The PDK used here is IHP SG13G2 with a modified .lib file: the timing, capacitance and power values were changed, while the .lef, .gds and wire RC files are unchanged. All results below are for the modified .lib, and differ from what the original PDK gives.

--- src/rtl/multicycle_ctrl_pkg.sv ---
// Shared definitions for the multicycle controller: FSM states, instruction
// field codes, ALU operation codes, datapath mux encodings and condition codes.
package multicycle_ctrl_pkg;

    typedef enum logic [3:0] {
        S_FETCH  = 4'd0,
        S_DECODE = 4'd1,
        S_MEMADR = 4'd2,
        S_MEMRD  = 4'd3,
        S_MEMWB  = 4'd4,
        S_MEMWR  = 4'd5,
        S_EXEC_R = 4'd6,
        S_EXEC_I = 4'd7,
        S_ALUWB  = 4'd8,
        S_BRANCH = 4'd9
    } state_e;

    // op field (instr[27:26])
    localparam logic [1:0] OP_DP  = 2'b00;
    localparam logic [1:0] OP_MEM = 2'b01;
    localparam logic [1:0] OP_B   = 2'b10;
    localparam logic [1:0] OP_NOP = 2'b11;

    // funct[4:1] data-processing command codes
    localparam logic [3:0] CMD_ADD = 4'b0100;
    localparam logic [3:0] CMD_SUB = 4'b0010;
    localparam logic [3:0] CMD_AND = 4'b0000;
    localparam logic [3:0] CMD_ORR = 4'b1100;

    // Destination register number that means "write the PC"
    localparam logic [3:0] RD_PC = 4'd15;

    // ALU operations
    localparam logic [1:0] ALU_ADD = 2'b00;
    localparam logic [1:0] ALU_SUB = 2'b01;
    localparam logic [1:0] ALU_AND = 2'b10;
    localparam logic [1:0] ALU_ORR = 2'b11;

    // Datapath mux encodings
    localparam logic [1:0] RES_ALUOUT = 2'b00;
    localparam logic [1:0] RES_RDATA  = 2'b01;
    localparam logic [1:0] RES_ALU    = 2'b10;
    localparam logic [1:0] SRCA_REG   = 2'b00;
    localparam logic [1:0] SRCA_PC    = 2'b01;
    localparam logic [1:0] SRCB_REG   = 2'b00;
    localparam logic [1:0] SRCB_IMM   = 2'b01;
    localparam logic [1:0] SRCB_FOUR  = 2'b10;

    // Condition codes (instr[31:28])
    localparam logic [3:0] COND_EQ = 4'h0;
    localparam logic [3:0] COND_NE = 4'h1;
    localparam logic [3:0] COND_CS = 4'h2;
    localparam logic [3:0] COND_CC = 4'h3;
    localparam logic [3:0] COND_MI = 4'h4;
    localparam logic [3:0] COND_PL = 4'h5;
    localparam logic [3:0] COND_VS = 4'h6;
    localparam logic [3:0] COND_VC = 4'h7;
    localparam logic [3:0] COND_HI = 4'h8;
    localparam logic [3:0] COND_LS = 4'h9;
    localparam logic [3:0] COND_GE = 4'hA;
    localparam logic [3:0] COND_LT = 4'hB;
    localparam logic [3:0] COND_GT = 4'hC;
    localparam logic [3:0] COND_LE = 4'hD;
    localparam logic [3:0] COND_AL = 4'hE;
    localparam logic [3:0] COND_NV = 4'hF;

    // Map a data-processing command to an ALU operation; unknown commands add.
    function automatic logic [1:0] alu_decode(input logic [3:0] cmd);
        case (cmd)
            CMD_SUB: alu_decode = ALU_SUB;
            CMD_AND: alu_decode = ALU_AND;
            CMD_ORR: alu_decode = ALU_ORR;
            default: alu_decode = ALU_ADD;
        endcase
    endfunction

endpackage

--- src/rtl/multicycle_ctrl_cond_check.sv ---
// Condition evaluation: ARM condition code against the registered {N,Z,C,V}.
module cond_check
    import multicycle_ctrl_pkg::*;
(
    input  logic [3:0] cond,
    input  logic [3:0] flags,
    output logic       cond_ex
);

    logic n_f, z_f, c_f, v_f;
    assign {n_f, z_f, c_f, v_f} = flags;

    // Pure decode of the condition table
    always_comb begin
        cond_ex = 1'b0;
        case (cond)
            COND_EQ: cond_ex = z_f;
            COND_NE: cond_ex = ~z_f;
            COND_CS: cond_ex = c_f;
            COND_CC: cond_ex = ~c_f;
            COND_MI: cond_ex = n_f;
            COND_PL: cond_ex = ~n_f;
            COND_VS: cond_ex = v_f;
            COND_VC: cond_ex = ~v_f;
            COND_HI: cond_ex = c_f & ~z_f;
            COND_LS: cond_ex = ~c_f | z_f;
            COND_GE: cond_ex = (n_f == v_f);
            COND_LT: cond_ex = (n_f != v_f);
            COND_GT: cond_ex = ~z_f & (n_f == v_f);
            COND_LE: cond_ex = z_f | (n_f != v_f);
            COND_AL: cond_ex = 1'b1;
            default: cond_ex = 1'b0;
        endcase
    end

endmodule

--- src/rtl/multicycle_ctrl.sv ---
// Multicycle ARM-subset controller: main FSM, flags register and datapath
// control decode. Optional macro MCTRL_WAIT_EN adds the mem_rdy input and
// stretches FETCH/MEMRD/MEMWR until memory reports completion.
module multicycle_ctrl
    import multicycle_ctrl_pkg::*;
(
    input  logic        clk,
    input  logic        rst_n,
    input  logic [31:0] instr,
    input  logic [3:0]  alu_flags,
`ifdef MCTRL_WAIT_EN
    input  logic        mem_rdy,
`endif
    output logic        pc_we,
    output logic        ir_we,
    output logic        adr_src,
    output logic        mem_we,
    output logic        reg_we,
    output logic [1:0]  result_src,
    output logic [1:0]  alu_src_a,
    output logic [1:0]  alu_src_b,
    output logic [1:0]  alu_ctrl,
    output logic [1:0]  imm_src,
    output logic [1:0]  reg_src,
    output logic [3:0]  flags
);

    state_e      state_q, state_d;
    logic [3:0]  flags_q, flags_d;
    logic        cond_ex;
    logic        mem_ready;
    logic [1:0]  op;
    logic [5:0]  funct;
    logic [3:0]  rd;
    logic [1:0]  dp_alu;
    logic        unused_instr_bits;

`ifdef MCTRL_WAIT_EN
    assign mem_ready = mem_rdy;
`else
    assign mem_ready = 1'b1;
`endif

    assign op                = instr[27:26];
    assign funct             = instr[25:20];
    assign rd                = instr[15:12];
    assign dp_alu            = alu_decode(funct[4:1]);
    assign flags             = flags_q;
    assign unused_instr_bits = ^{instr[19:16], instr[11:0]};

    cond_check u_cond_check (
        .cond    (instr[31:28]),
        .flags   (flags_q),
        .cond_ex (cond_ex)
    );

    // State and flags registers; reset aborts any instruction in flight
    always_ff @(posedge clk or negedge rst_n) begin
        if (!rst_n) begin
            state_q <= S_FETCH;
            flags_q <= 4'b0000;
        end else begin
            state_q <= state_d;
            flags_q <= flags_d;
        end
    end

    // Next-state logic: one transition per clock, memory states may stall
    always_comb begin
        state_d = state_q;
        case (state_q)
            S_FETCH:  if (mem_ready) state_d = S_DECODE;
            S_DECODE: begin
                case (op)
                    OP_MEM:  state_d = S_MEMADR;
                    OP_DP:   state_d = funct[5] ? S_EXEC_I : S_EXEC_R;
                    OP_B:    state_d = S_BRANCH;
                    default: state_d = S_FETCH;
                endcase
            end
            S_MEMADR: state_d = funct[0] ? S_MEMRD : S_MEMWR;
            S_MEMRD:  if (mem_ready) state_d = S_MEMWB;
            S_MEMWB:  state_d = S_FETCH;
            S_MEMWR:  if (mem_ready) state_d = S_FETCH;
            S_EXEC_R: state_d = S_ALUWB;
            S_EXEC_I: state_d = S_ALUWB;
            S_ALUWB:  state_d = S_FETCH;
            S_BRANCH: state_d = S_FETCH;
            default:  state_d = S_FETCH;
        endcase
    end

    // Flags capture at the end of a flag-setting, condition-passing execute;
    // logical operations leave C and V untouched
    always_comb begin
        flags_d = flags_q;
        if ((state_q == S_EXEC_R || state_q == S_EXEC_I) && funct[0] && cond_ex) begin
            if (dp_alu == ALU_ADD || dp_alu == ALU_SUB) begin
                flags_d = alu_flags;
            end else begin
                flags_d[3:2] = alu_flags[3:2];
            end
        end
    end

    // Control outputs decoded from state, instr and registered flags only;
    // everything is forced low while reset is held
    always_comb begin
        pc_we      = 1'b0;
        ir_we      = 1'b0;
        adr_src    = 1'b0;
        mem_we     = 1'b0;
        reg_we     = 1'b0;
        result_src = RES_ALUOUT;
        alu_src_a  = SRCA_REG;
        alu_src_b  = SRCB_REG;
        alu_ctrl   = ALU_ADD;
        imm_src    = op;
        reg_src    = {(op == OP_MEM) && !funct[0], op == OP_B};
        case (state_q)
            S_FETCH: begin
                ir_we      = mem_ready;
                pc_we      = mem_ready;
                alu_src_a  = SRCA_PC;
                alu_src_b  = SRCB_FOUR;
                result_src = RES_ALU;
            end
            S_DECODE: begin
                alu_src_a = SRCA_PC;
                alu_src_b = SRCB_FOUR;
            end
            S_MEMADR: alu_src_b = SRCB_IMM;
            S_MEMRD:  adr_src   = 1'b1;
            S_MEMWB: begin
                result_src = RES_RDATA;
                reg_we     = cond_ex;
            end
            S_MEMWR: begin
                adr_src = 1'b1;
                mem_we  = cond_ex;
            end
            S_EXEC_R: alu_ctrl = dp_alu;
            S_EXEC_I: begin
                alu_src_b = SRCB_IMM;
                alu_ctrl  = dp_alu;
            end
            S_ALUWB: begin
                if (rd == RD_PC) pc_we  = cond_ex;
                else             reg_we = cond_ex;
            end
            S_BRANCH: begin
                alu_src_b  = SRCB_IMM;
                result_src = RES_ALU;
                pc_we      = cond_ex;
            end
            default: ;
        endcase
        if (!rst_n) begin
            pc_we      = 1'b0;
            ir_we      = 1'b0;
            adr_src    = 1'b0;
            mem_we     = 1'b0;
            reg_we     = 1'b0;
            result_src = 2'b00;
            alu_src_a  = 2'b00;
            alu_src_b  = 2'b00;
            alu_ctrl   = 2'b00;
            imm_src    = 2'b00;
            reg_src    = 2'b00;
        end
    end

endmodule

--- config.mk ---
export PLATFORM = ihp-sg13g2
export DESIGN_NAME = multicycle_ctrl
export DESIGN_NICKNAME = d
export VERILOG_FILES = /design/src/rtl/multicycle_ctrl_pkg.sv /design/src/rtl/multicycle_ctrl_cond_check.sv /design/src/rtl/multicycle_ctrl.sv
export SDC_FILE = /design/constraint.sdc
export NUM_CORES = 1
export LEC_CHECK = 0
export ABC_AREA = 1
export BUFFER_PORTS_ARGS = -buffer_cell sg13g2_buf_4
export CAP_MARGIN = 40
export CORE_MARGIN = 18
export CORE_UTILIZATION = 35
export CTS_BUF_LIST = sg13g2_buf_16
export DETAILED_ROUTE_END_ITERATION = 7
export HOLD_SLACK_MARGIN = 0.03
export LIB_FILES = /design/modified/sg13g2_stdcell_typ_1p20V_25C.lib
export PLACE_DENSITY_LB_ADDON = 0.2
export SLEW_MARGIN = 20
export SYNTH_ARGS = -nofsm -noshare
export SYNTH_HDL_FRONTEND = slang
export SYNTH_SLANG_ARGS = --single-unit
--- constraint.sdc ---
create_clock -name clk -period 2.05 [get_ports clk]
set_input_delay 0.3075 -clock clk [delete_from_list [all_inputs] [get_ports clk]]
set_output_delay 0.3075 -clock clk [all_outputs]
set_load 0.03 [all_outputs]
--- ihp-sg13g2_excerpts/config.mk ---
# Excerpt of ihp-sg13g2/config.mk
# A value set with ?= is a default, which the design's own settings replace.
export DONT_USE_CELLS += \
sg13g2_lgcp_1 \
sg13g2_sighold \
sg13g2_slgcp_1 \
sg13g2_dfrbp_2
export IO_PLACER_V ?= Metal2
export IO_PLACER_H ?= Metal3
export CORE_MARGIN ?= 17.5
export PLACE_DENSITY ?= 0.65
export MIN_ROUTING_LAYER    ?= Metal2
export MAX_ROUTING_LAYER    ?= Metal5
--- ihp-sg13g2_excerpts/tech.lef ---
# Excerpt of ihp-sg13g2/lef/sg13g2_tech.lef
LAYER Metal1
  TYPE ROUTING ;
  DIRECTION HORIZONTAL ;
  PITCH 0.42 ;
  WIDTH 0.16 ;
END Metal1
LAYER Metal2
  TYPE ROUTING ;
  DIRECTION VERTICAL ;
  PITCH 0.48 ;
  WIDTH 0.20 ;
END Metal2
LAYER Metal3
  TYPE ROUTING ;
  DIRECTION HORIZONTAL ;
  PITCH 0.42 ;
  WIDTH 0.20 ;
END Metal3
LAYER Metal4
  TYPE ROUTING ;
  DIRECTION VERTICAL ;
  PITCH 0.48 ;
  WIDTH 0.20 ;
END Metal4
LAYER Metal5
  TYPE ROUTING ;
  DIRECTION HORIZONTAL ;
  PITCH 0.42 ;
  WIDTH 0.20 ;
END Metal5
# Excerpt of ihp-sg13g2/lef/sg13g2_stdcell.lef
SITE CoreSite
  CLASS CORE ;
  SIZE 0.48 BY 3.78 ;
END CoreSite
--- ihp-sg13g2_excerpts/setRC.tcl ---
# Excerpt of ihp-sg13g2/setRC.tcl
# kohm/um and pF/um, for estimates until the routed wires are extracted.
set_layer_rc -layer Metal2 -resistance 2.53519E-03 -capacitance 1.69121E-04
set_layer_rc -layer Metal3 -resistance 1.54329E-03 -capacitance 1.82832E-04
set_layer_rc -layer Metal4 -resistance 6.31424E-04 -capacitance 1.66454E-04
set_layer_rc -layer Metal5 -resistance 6.84051E-04 -capacitance 8.57431E-05
set_wire_rc -signal -resistance 2.07259E-03 -capacitance 1.73072E-04
set_wire_rc -clock -resistance 2.48603E-03 -capacitance 1.44812E-04
--- ihp-sg13g2_excerpts/modified/cells.lib ---
/* Modified .lib (not the original IHP SG13G2 values) */
/* An excerpt, not the whole library; the values are the modified ones that the flow read. Cells:
   for some kinds of gate, the type with the most instances after synthesis. It also covers part of
   the worst setup path after synthesis. Some of that path's arcs have their delay table, with only
   the index points near the path's slews and loads. Of an arc's conditions, only those that set its
   delay on the path are kept. The other tables are samples, cut to their first index points. Other
   cells, attributes and tables are omitted. */
/* /design/modified/sg13g2_stdcell_typ_1p20V_25C.lib (modified) */
library (sg13g2_stdcell_typ_1p20V_25C) {
  delay_model : table_lookup;
  capacitive_load_unit (1,pf);
  leakage_power_unit : "1pW";
  time_unit : "1ns";
  voltage_unit : "1V";
  nom_voltage : 1.2;
  power_lut_template (POWER_7x7ds1) {
    variable_1 : input_transition_time;
    variable_2 : total_output_net_capacitance;
  }
  lu_table_template (TIMING_DELAY_7x7ds1) {
    variable_1 : input_net_transition;
    variable_2 : total_output_net_capacitance;
  }
  power_lut_template (passive_POWER_7x1ds1) {
    variable_1 : input_transition_time;
  }
  cell (sg13g2_a21oi_1) {
    area : 9.072;
    cell_leakage_power : 88.1473;
    pin (Y) {
      direction : "output";
      function : "!((A1*A2)+B1)";
      timing () {
        related_pin : "A1";
        timing_sense : negative_unate;
        timing_type : combinational;
        cell_rise (TIMING_DELAY_7x7ds1) {
          index_1 ("0.0186, 0.0966");
          index_2 ("0.001, 0.0234");
          values ( \
            "0.050663, 0.192999", \
            "0.0784596, 0.228055" \
          );
        }
      }
    }
    pin (A1) {
      direction : "input";
      capacitance : 0.00358656;
    }
    pin (A2) {
      direction : "input";
      capacitance : 0.00362889;
    }
    pin (B1) {
      direction : "input";
      capacitance : 0.00342517;
    }
  }
  cell (sg13g2_buf_1) {
    area : 7.2576;
    cell_leakage_power : 82.7377;
    pin (X) {
      direction : "output";
      function : "A";
      timing () {
        related_pin : "A";
        timing_sense : positive_unate;
        timing_type : combinational;
        cell_rise (TIMING_DELAY_7x7ds1) {
          index_1 ("0.0186, 0.0966, 0.174");
          index_2 ("0.001, 0.0234, 0.039");
          values ( \
            "0.0765394, 0.177585, 0.244692", \
            "0.12778, 0.229811, 0.297027", \
            "0.159834, 0.263, 0.330088" \
          );
        }
      }
    }
    pin (A) {
      direction : "input";
      capacitance : 0.00181071;
    }
  }
  cell (sg13g2_dfrbpq_1) {
    area : 48.9888;
    cell_leakage_power : 781.089;
    pin (Q) {
      direction : "output";
      function : "IQ";
      timing () {
        related_pin : "CLK";
        timing_sense : non_unate;
        timing_type : rising_edge;
        cell_fall (TIMING_DELAY_7x7ds1) {
          index_1 ("0.0186, 0.0966, 0.174");
          index_2 ("0.001, 0.0234, 0.039");
          values ( \
            "0.262284, 0.355501, 0.414343", \
            "0.32622, 0.41965, 0.478725", \
            "0.369201, 0.462582, 0.521592" \
          );
        }
      }
    }
    pin (CLK) {
      direction : "input";
      capacitance : 0.00312974;
      internal_power () {
        rise_power (passive_POWER_7x1ds1) {
          index_1 ("0.0186, 0.0966, 0.174");
          values ( \
            "0.0123724, 0.0119398, 0.0119693" \
          );
        }
      }
    }
    pin (D) {
      direction : "input";
      capacitance : 0.00160417;
    }
    pin (RESET_B) {
      direction : "input";
      capacitance : 0.00574793;
    }
    ff (IQ,IQN) {
      clear : "RESET_B'";
      clocked_on : "CLK";
      next_state : "D";
    }
  }
  cell (sg13g2_inv_1) {
    area : 5.4432;
    cell_leakage_power : 68.0435;
    pin (Y) {
      direction : "output";
      function : "!(A)";
      timing () {
        related_pin : "A";
        timing_sense : negative_unate;
        timing_type : combinational;
        cell_fall (TIMING_DELAY_7x7ds1) {
          index_1 ("0.174, 0.3294");
          index_2 ("0.001, 0.0234, 0.039");
          values ( \
            "0.0947648, 0.285563, 0.368803", \
            "0.12026, 0.381339, 0.488721" \
          );
        }
      }
      internal_power () {
        related_pin : "A";
        rise_power (POWER_7x7ds1) {
          index_1 ("0.0186, 0.0966, 0.174");
          index_2 ("0.001, 0.0234");
          values ( \
            "0.00104768, 0.00134725", \
            "0.00104736, 0.00118049", \
            "0.00117397, 0.00114205" \
          );
        }
      }
    }
    pin (A) {
      direction : "input";
      capacitance : 0.0031542;
    }
  }
  cell (sg13g2_nand2_1) {
    area : 7.2576;
    cell_leakage_power : 65.8089;
    pin (Y) {
      direction : "output";
      function : "!(A*B)";
      timing () {
        related_pin : "A";
        timing_sense : negative_unate;
        timing_type : combinational;
        cell_rise (TIMING_DELAY_7x7ds1) {
          index_1 ("0.0186, 0.0966");
          index_2 ("0.001, 0.0234");
          values ( \
            "0.0245354, 0.0938091", \
            "0.047202, 0.139874" \
          );
        }
      }
      internal_power () {
        related_pin : "B";
        rise_power (POWER_7x7ds1) {
          index_1 ("0.0186, 0.0966");
          index_2 ("0.001, 0.0234, 0.039");
          values ( \
            "0.00201406, 0.00216639, 0.00214091", \
            "0.00185655, 0.00202584, 0.0020312" \
          );
        }
      }
    }
    pin (A) {
      direction : "input";
      capacitance : 0.00317452;
    }
    pin (B) {
      direction : "input";
      capacitance : 0.00327593;
    }
  }
  cell (sg13g2_nor2_1) {
    area : 7.2576;
    cell_leakage_power : 92.0451;
    pin (Y) {
      direction : "output";
      function : "!(A+B)";
    }
    pin (A) {
      direction : "input";
      capacitance : 0.00252376;
    }
    pin (B) {
      direction : "input";
      capacitance : 0.00242282;
    }
  }
  cell (sg13g2_nor2_2) {
    area : 10.8864;
    pin (Y) {
      direction : "output";
      function : "!(A+B)";
      timing () {
        related_pin : "B";
        timing_sense : negative_unate;
        timing_type : combinational;
        cell_rise (TIMING_DELAY_7x7ds1) {
          index_1 ("0.0186, 0.0966");
          index_2 ("0.001, 0.0234, 0.039");
          values ( \
            "0.0496974, 0.158908, 0.23196", \
            "0.0825358, 0.213187, 0.28788" \
          );
        }
      }
    }
    pin (A) {
      direction : "input";
      capacitance : 0.00481676;
    }
    pin (B) {
      direction : "input";
      capacitance : 0.00465159;
    }
  }
  cell (sg13g2_o21ai_1) {
    area : 9.072;
    cell_leakage_power : 132.972;
    pin (Y) {
      direction : "output";
      function : "!((A1+A2)*B1)";
      timing () {
        related_pin : "B1";
        timing_sense : negative_unate;
        timing_type : combinational;
        when : "(!A1 * A2)";
        cell_rise (TIMING_DELAY_7x7ds1) {
          index_1 ("0.0186, 0.0966, 0.174");
          index_2 ("0.0234, 0.039, 0.0648");
          values ( \
            "0.17449, 0.262334, 0.407412", \
            "0.24739, 0.337144, 0.482548", \
            "0.308196, 0.405302, 0.553982" \
          );
        }
      }
    }
    pin (A1) {
      direction : "input";
      capacitance : 0.00320297;
    }
    pin (A2) {
      direction : "input";
      capacitance : 0.00317357;
    }
    pin (B1) {
      direction : "input";
      capacitance : 0.00304915;
    }
  }
  cell (sg13g2_tielo) {
    area : 7.2576;
    cell_leakage_power : 43.386;
    pin (L_LO) {
      direction : "output";
      function : "0";
    }
  }
}
Results with the modified .lib:
=== Word level (Yosys, flattened, before mapping) ===
Index checks and enable logic that the tools add are counted.

* Input bits: 38
* Word-level logic and storage cells: 87
* Output and inout port bits: 21
* Register bits after elaboration: 8

* Equality and inequality tests: 31
* Reduce and logical (&&, ||, !) cells: 17
* Muxes and demuxes: 28
* Bitwise logic cells: 8

{| class="wikitable"
|+ Operators by type and width
! operator !! count
|-
| 4-bit equality test, second input constant || 11
|-
| 4-bit by 3-bit equality test with 1-bit output, second input constant || 8
|-
| 4-bit by 2-bit equality test with 1-bit output, second input constant || 5
|-
| 4-bit one-hot mux with 5 select lines || 1
|-
| 1-bit one-hot mux with 15 select lines || 1
|-
| 2-bit 2-to-1 mux || 7
|-
| 4-bit zero test || 3
|-
| 1-bit 2-to-1 mux || 12
|-
| 4-bit one-hot mux with 3 select lines || 1
|-
| 4-bit by 1-bit equality test with 1-bit output, second input constant || 2
|-
| 2-bit one-hot mux with 2 select lines || 2
|-
| 2-bit OR reduction || 4
|-
| 2-bit one-hot mux with 3 select lines || 1
|-
| 2-bit by 1-bit equality test with 1-bit output, second input constant || 2
|-
| 2-bit zero test || 2
|-
| 1-bit inverter || 4
|-
| 1-bit logical AND || 3
|-
| 3-bit 2-to-1 mux || 1
|-
| 1-bit one-hot mux with 3 select lines || 1
|-
| 3-bit OR reduction || 1
|-
| 1-bit bitwise AND || 2
|-
| 2-bit equality test, second input constant || 1
|-
| 1-bit logical OR || 2
|-
| 1-bit OR || 2
|-
| 5 further kinds || 5
|}

=== Depth between registers and ports, before layout ===
* Depth after elaboration: 6
* Gate-level depth with buffers: 12
* Gate-level depth less buffers: 12

=== Hierarchy ===
From an unflattened synthesis, not the netlist that was laid out.

* Cells, all modules: 141
* Area, all modules: 1457.0 um^2

{| class="wikitable"
|+ By module, submodules not included
! module !! area each (um^2) !! sequential area each (um^2) !! cells an instance !! times used
|-
| multicycle_ctrl || 1152.1 || 391.9 || 105 || 1
|-
| cond_check || 304.8 || 0.0 || 36 || 1
|}

=== Least setup slack after synthesis ===
OpenSTA, ideal clock, no wires.

* Kind: register -> output
* Start point: reg state_q[3]
* End point: out result_src[1]
* Data arrival time: 1.455 ns
* Stages on the path, launching flop included: 8
* Setup slack: 0.288 ns
* Required time: 1.742 ns
* Cells stage by stage: dfrbpq_1 nor2_2 inv_2 nor2_2 inv_2 nor2_2 inv_1 o21ai_1

* Cells in the longest elaborated chain, start to end: 4
* Elaborated cells on any way between the ends: 6
* Those cells by class: eq/ne (2); mux (2); reduce/logical (2)

{| class="wikitable"
|+ Ends and longest elaborated chain
! what !! line !! source
|-
| from (decl) || multicycle_ctrl.sv:28 || <nowiki>state_e state_q, state_d;</nowiki>
|-
| from (signal assigned) || multicycle_ctrl.sv:63 || <nowiki>state_q <= state_d;</nowiki>
|-
| 4-bit equality test / 4-bit zero test (equally long branches) || multicycle_ctrl.sv:120 || <nowiki>case (state_q)</nowiki>
|-
| 2-bit OR reduction (no line) || - ||
|-
| 2-bit one-hot mux with 2 select lines * || multicycle_ctrl.sv:120 ||
|-
| 2-bit 2-to-1 mux * || multicycle_ctrl.sv:158 || <nowiki>if (!rst_n) begin</nowiki>
|-
| to (decl) || multicycle_ctrl.sv:19 || <nowiki>output logic [1:0] result_src,</nowiki>
|}

Every way passes the cells marked *; elsewhere a longest branch is shown, timed or not.

=== Worst setup path after layout ===
Ends and elaborated chain as after synthesis.

=== Use of the excerpt's cells after synthesis ===
{| class="wikitable"
|+ Cells by type
! library cell !! count !! area of all instances (um^2)
|-
| nand2_1 || 33 || 239.5
|-
| inv_1 || 15 || 81.6
|-
| a21oi_1 || 9 || 81.6
|-
| dfrbpq_1 || 8 || 391.9
|-
| nor2_1 || 7 || 50.8
|-
| nor2_2 || 6 || 65.3
|-
| o21ai_1 || 5 || 45.4
|-
| buf_1 || 2 || 14.5
|-
| tielo || 1 || 7.3
|-
| types not in the excerpt (13) || 42 || 410.1
|-
| total || 128 || 1388.0
|}

=== Slew, load and delay along the worst setup path after synthesis ===
OpenSTA, ideal clock, no wires.

* Kind: register -> output
* Clock arrival at the launching flip-flop: 0.0000 ns

{| class="wikitable"
|+ Arcs
! library cell !! pins !! edge in and out !! input transition (ns) !! fanout !! load (pF) !! cell delay (ns)
|-
| dfrbpq_1 || CLK->Q || rise->fall || 0.0000 || 4 || 0.0157 || 0.3082
|-
| nor2_2 || B->Y || fall->rise || 0.0962 || 2 || 0.0096 || 0.1324
|-
| inv_2 || A->Y || rise->fall || 0.1115 || 3 || 0.0116 || 0.1056
|-
| nor2_2 || B->Y || fall->rise || 0.0739 || 2 || 0.0096 || 0.1210
|-
| inv_2 || A->Y || rise->fall || 0.1082 || 2 || 0.0077 || 0.0908
|-
| nor2_2 || B->Y || fall->rise || 0.0622 || 2 || 0.0332 || 0.2358
|-
| inv_1 || A->Y || rise->fall || 0.2483 || 2 || 0.0061 || 0.1582
|-
| o21ai_1 || B1->Y || fall->rise || 0.1180 || 1 || 0.0300 || 0.3031
|}

* Data arrival time: 1.4548 ns
* Required time: 1.7425 ns
* Setup slack: 0.2877 ns

Results with the modified .lib:
==> summary.md <==
| Metric | Value |
|---|---|
| Simple-gate area share of the yosys netlist | `48.6%` |
| Reg clk slew, reported paths | `30 ps` |
| Vias in the first global route | `roughly 870` |
| # rows | `16` |
| Startpoint Class | `flop` |
| Status | `complete, no violations` |
| Relative slew slack | `87.1%` |
| Worst Path Max Fanout | `4` |
| Crit path time final | `1870 ps` |
| Largest net degree at the start of global routing | `9` |
| Max clock buf depth | `2` |
| Max Cap Viol | `0` |
| Worst-case clock skew | `0.751 ps` |
| # Taps | `0` |
| Mapped cell area | `1390 um^2` |
| Area fraction in compound gates after synthesis | `10.1%` |
| Core area | `3770 um^2` |
| Hold path startpoint | `alu_flags[1]` |
| Drt pass-1 iters | `4` |
| Reg-to-reg critical path startpoint | `flags[1]` |
| Setup Viol. Count Final | `0` |
| Post-synthesis mux area share | `0%` |
| Sw Pwr | `0.377 mW` |
| Post-DP Area | `1970 um^2` |
| Wirelength per Cell | `19.5 um` |
| Crit Path Category | `flop to output port` |
| Avg Inst Size Synth | `roughly 11 um^2` |
| Metal3 WL post-DR | `1510 um` |
| Reg-to-Reg End | `flags[0]` |
| Area delta synth->final | `52.8%` |
| RSZ-0062 raised after global routing | `false` |
| Sequential fraction of the synthesis area | `between 20% and 30%` |
| Vias | `between 800 and 900` |
| Design area | `2120 um^2` |
| Root Buffer | `buf_16` |
| Detailed Place HPWL | `2920 um` |
| Die span in x | `99.0 um` |
| Overall routing resource usage | `5.06%` |
| Combinational Power Share | `41.4%` |
| Fin. Hold Viols | `0` |
| CTS buffer count | `3` |
| Pwr dens | `between 500 and 600 nW/um^2` |
| Residual DRC | `0` |
| Initial antenna violation count | `0` |
| Worst R2R Setup Slack | `between 500 and 600 ps` |
| Sw frac | `34.2%` |
| Cell family with most CP delay | `buffers and inverters` |
| Die Footprint | `9800 um^2` |
| Remaining Overflow, GRT | `0` |
| Arrival @ worst endpoint | `between 1500 and 2000 ps` |
| Seq pwr share | `36.1%` |
| Pins over their fanout limit | `0` |
| Actual slew at the worst max-slew pin | `323 ps` |
| Net Count, Synth | `166` |
| Diodes inserted | `0` |
| Metal2 Routed Length | `1710 um` |
| Setup WS pre-CTS | `roughly 280 ps` |
| Distinct cells, synth | `22` |
| Slowest stage delay, CP | `340 ps` |
| Hold path endpoint | `flags[1]` |
| Setup TNS | `0 ps` |
| Peak supply drop | `6.29 mV` |
| Slowest CP cell | `dfrbpq_2` |
| Clock latency on the worst-skew pair | `190 ps` |
| Hold Path Depth | `3` |
| Clock share of power | `22.5%` |
| CTS sink cnt | `8` |
| Post-DRT Antenna Nets | `0` |
| CTS tree | `built` |
| Max frequency | `535 MHz` |
| Die Span Y | `99.0 um` |
| Total Wirelength | `3340 um` |
| Ys Warns | `1` |
| Hold Crit Class | `input pin to flop` |
| Number of buffers and inverters on the critical path | `4` |
| Hold Buf Count CTS | `0` |
| Final slew viol count | `0` |
| Worst path most repeated cell | `nor2_2` |
| Xor/xnor share of the synthesized area | `0%` |
| GPL Wtd Cong | `0.514` |
| Cell-internal power | `0.725 mW` |
| DRT iter0 DRCs | `45` |
| Starting density of the core | `36.8%` |
| Number of port buffers | `41` |
| CP endpoint kind | `output port` |
| Fraction of the cycle the final worst path needs | `91.2%` |
| Reg2reg path depth | `10` |
| CP required | `1740 ps` |
| Largest family of logic cells by synthesized area | `simple AND/OR/NAND/NOR gates` |
| PnR worst setup slack | `around 180 ps` |
| First-pass GRT wire length | `5240 um` |
| Boundary pin count | `59` |
| Top sig layer | `Metal4` |
| Final-stage net count | `211` |
| Number of H-tree levels | `1` |
| Yosys reg bits | `8` |
| Leakage power | `93.1 nW` |
| CP cell instances | `nor2_2 > inv_2 > nor2_2 > inv_2 > nor2_2 > inv_1 > o21ai_1 > buf_4` |
| Layout cell share with drive strength beyond 1 | `~42%` |
| WL Metal4 | `approximately 120 um` |
| Via density | `between 5 and 6` |
| Synthesized netlist cell count | `between 100 and 150` |
==> cell type report <==
type,count,area [um^2]
clock buffer,3,136
fill,233,1650
inverter,24,154
multi-input combinational,92,818
sequential,8,396
tie,1,7.26
timing repair buffer,43,610
==> worst reg2reg max path, stage by stage, from the launching register on <==
cell,delay [ps]
dfrbpq_1,360
inv_1,120
a21oi_1,140
nand2_1,90
nand2_1,50
nand3_1,110
nand2_2,80
nand2_2,130
nand3_1,90
nand2_1,70
nand2_1,40
==> layout by cell type, fill, tap and decap left out, types with 5 or more instances in the layout <==
cell type	Yosys	routed
buf_4	0	41
nand2_1	33	33
nand3_1	16	16
inv_1	15	13
inv_2	8	10
a21oi_1	9	9
nor2_2	6	7
nor2_1	7	6
dfrbpq_1	8	6
o21ai_1	5	5
==> routing by layer <==
metal,global-route usage [%],up-vias
Metal1,-,493
Metal2,13.1,362
Metal3,7.82,25
Metal4,0,0
Metal5,0,-
==> per-stage QoR <==
stage | hold WS, ps | utilization, % | total power [mW] | instances
floorplan | 451 | - | 0.675 | 128
CTS | 358 | 55.7 | 1.10 | 170
finish | 366 | 56.2 | 1.10 | 171
detailed placement | 508 | 52.1 | 0.848 | 167
global route | 362 | 56.2 | 1.16 | 171
global placement | 498 | 52.1 | 0.840 | 167
==> flip-flops by register name, indices dropped and copies added (netlist names) <==
register,flops
state_q,4
flags,4
==> power groups by stage <==
stage          logic, mW  registers (mW)  clock network, mW
2_1_floorplan      0.270           0.406                  0
3_3_place_gp       0.444           0.395                  0
3_5_place_dp       0.451           0.397                  0
4_1_cts            0.454           0.395              0.249
5_1_grt            0.501           0.407              0.256
6_report           0.456           0.398              0.248
==> cells by family after synthesis <==
kind of cell,Yosys count
and+or+nand+nor,77
buffers and inverters,27
DFF,8
AOI/OAI and AO/OA,15
other,1
==> Yosys cell counts, drive strengths merged <==
| cell type | n | area [um^2] |
|---|---|---|
| o21ai | 5 | 45.4 |
| dfrbpq | 8 | 392 |
| nand2b | 2 | 23.6 |
| a21o | 1 | 12.7 |
| nand3 | 16 | 145 |
| nor2 | 13 | 116 |
| tielo | 1 | 7.26 |
| nand3b | 1 | 12.7 |
| inv | 24 | 151 |
| nand4 | 4 | 43.5 |
| buf | 3 | 23.6 |
| a21oi | 9 | 81.6 |
| nand2 | 37 | 283 |
| nor2b | 1 | 9.07 |
| nor3 | 3 | 41.7 |
==> worst max path at each step <==
stage | startpoint | endpoint | slack, ps | depth (start not counted)
global placement | rst_n | result_src[1] | 280 | 8
floorplan | state_q[3] | result_src[1] | 290 | 7
CTS | flags[0] | pc_we | 100 | 11
finish | state_q[3] | result_src[1] | 180 | 8
global route | flags[1] | pc_we | 10 | 10
detailed placement | rst_n | result_src[1] | 280 | 8
==> timing repair <==
| item | in CTS | in global routing |
|---|---|---|
| setup endpoints to repair | 0 | 5 |
| gates resized for setup | 0 | 5 |
| setup buffers | 0 | 1 |
No activity file was read; power rests on OpenSTA's default activity.
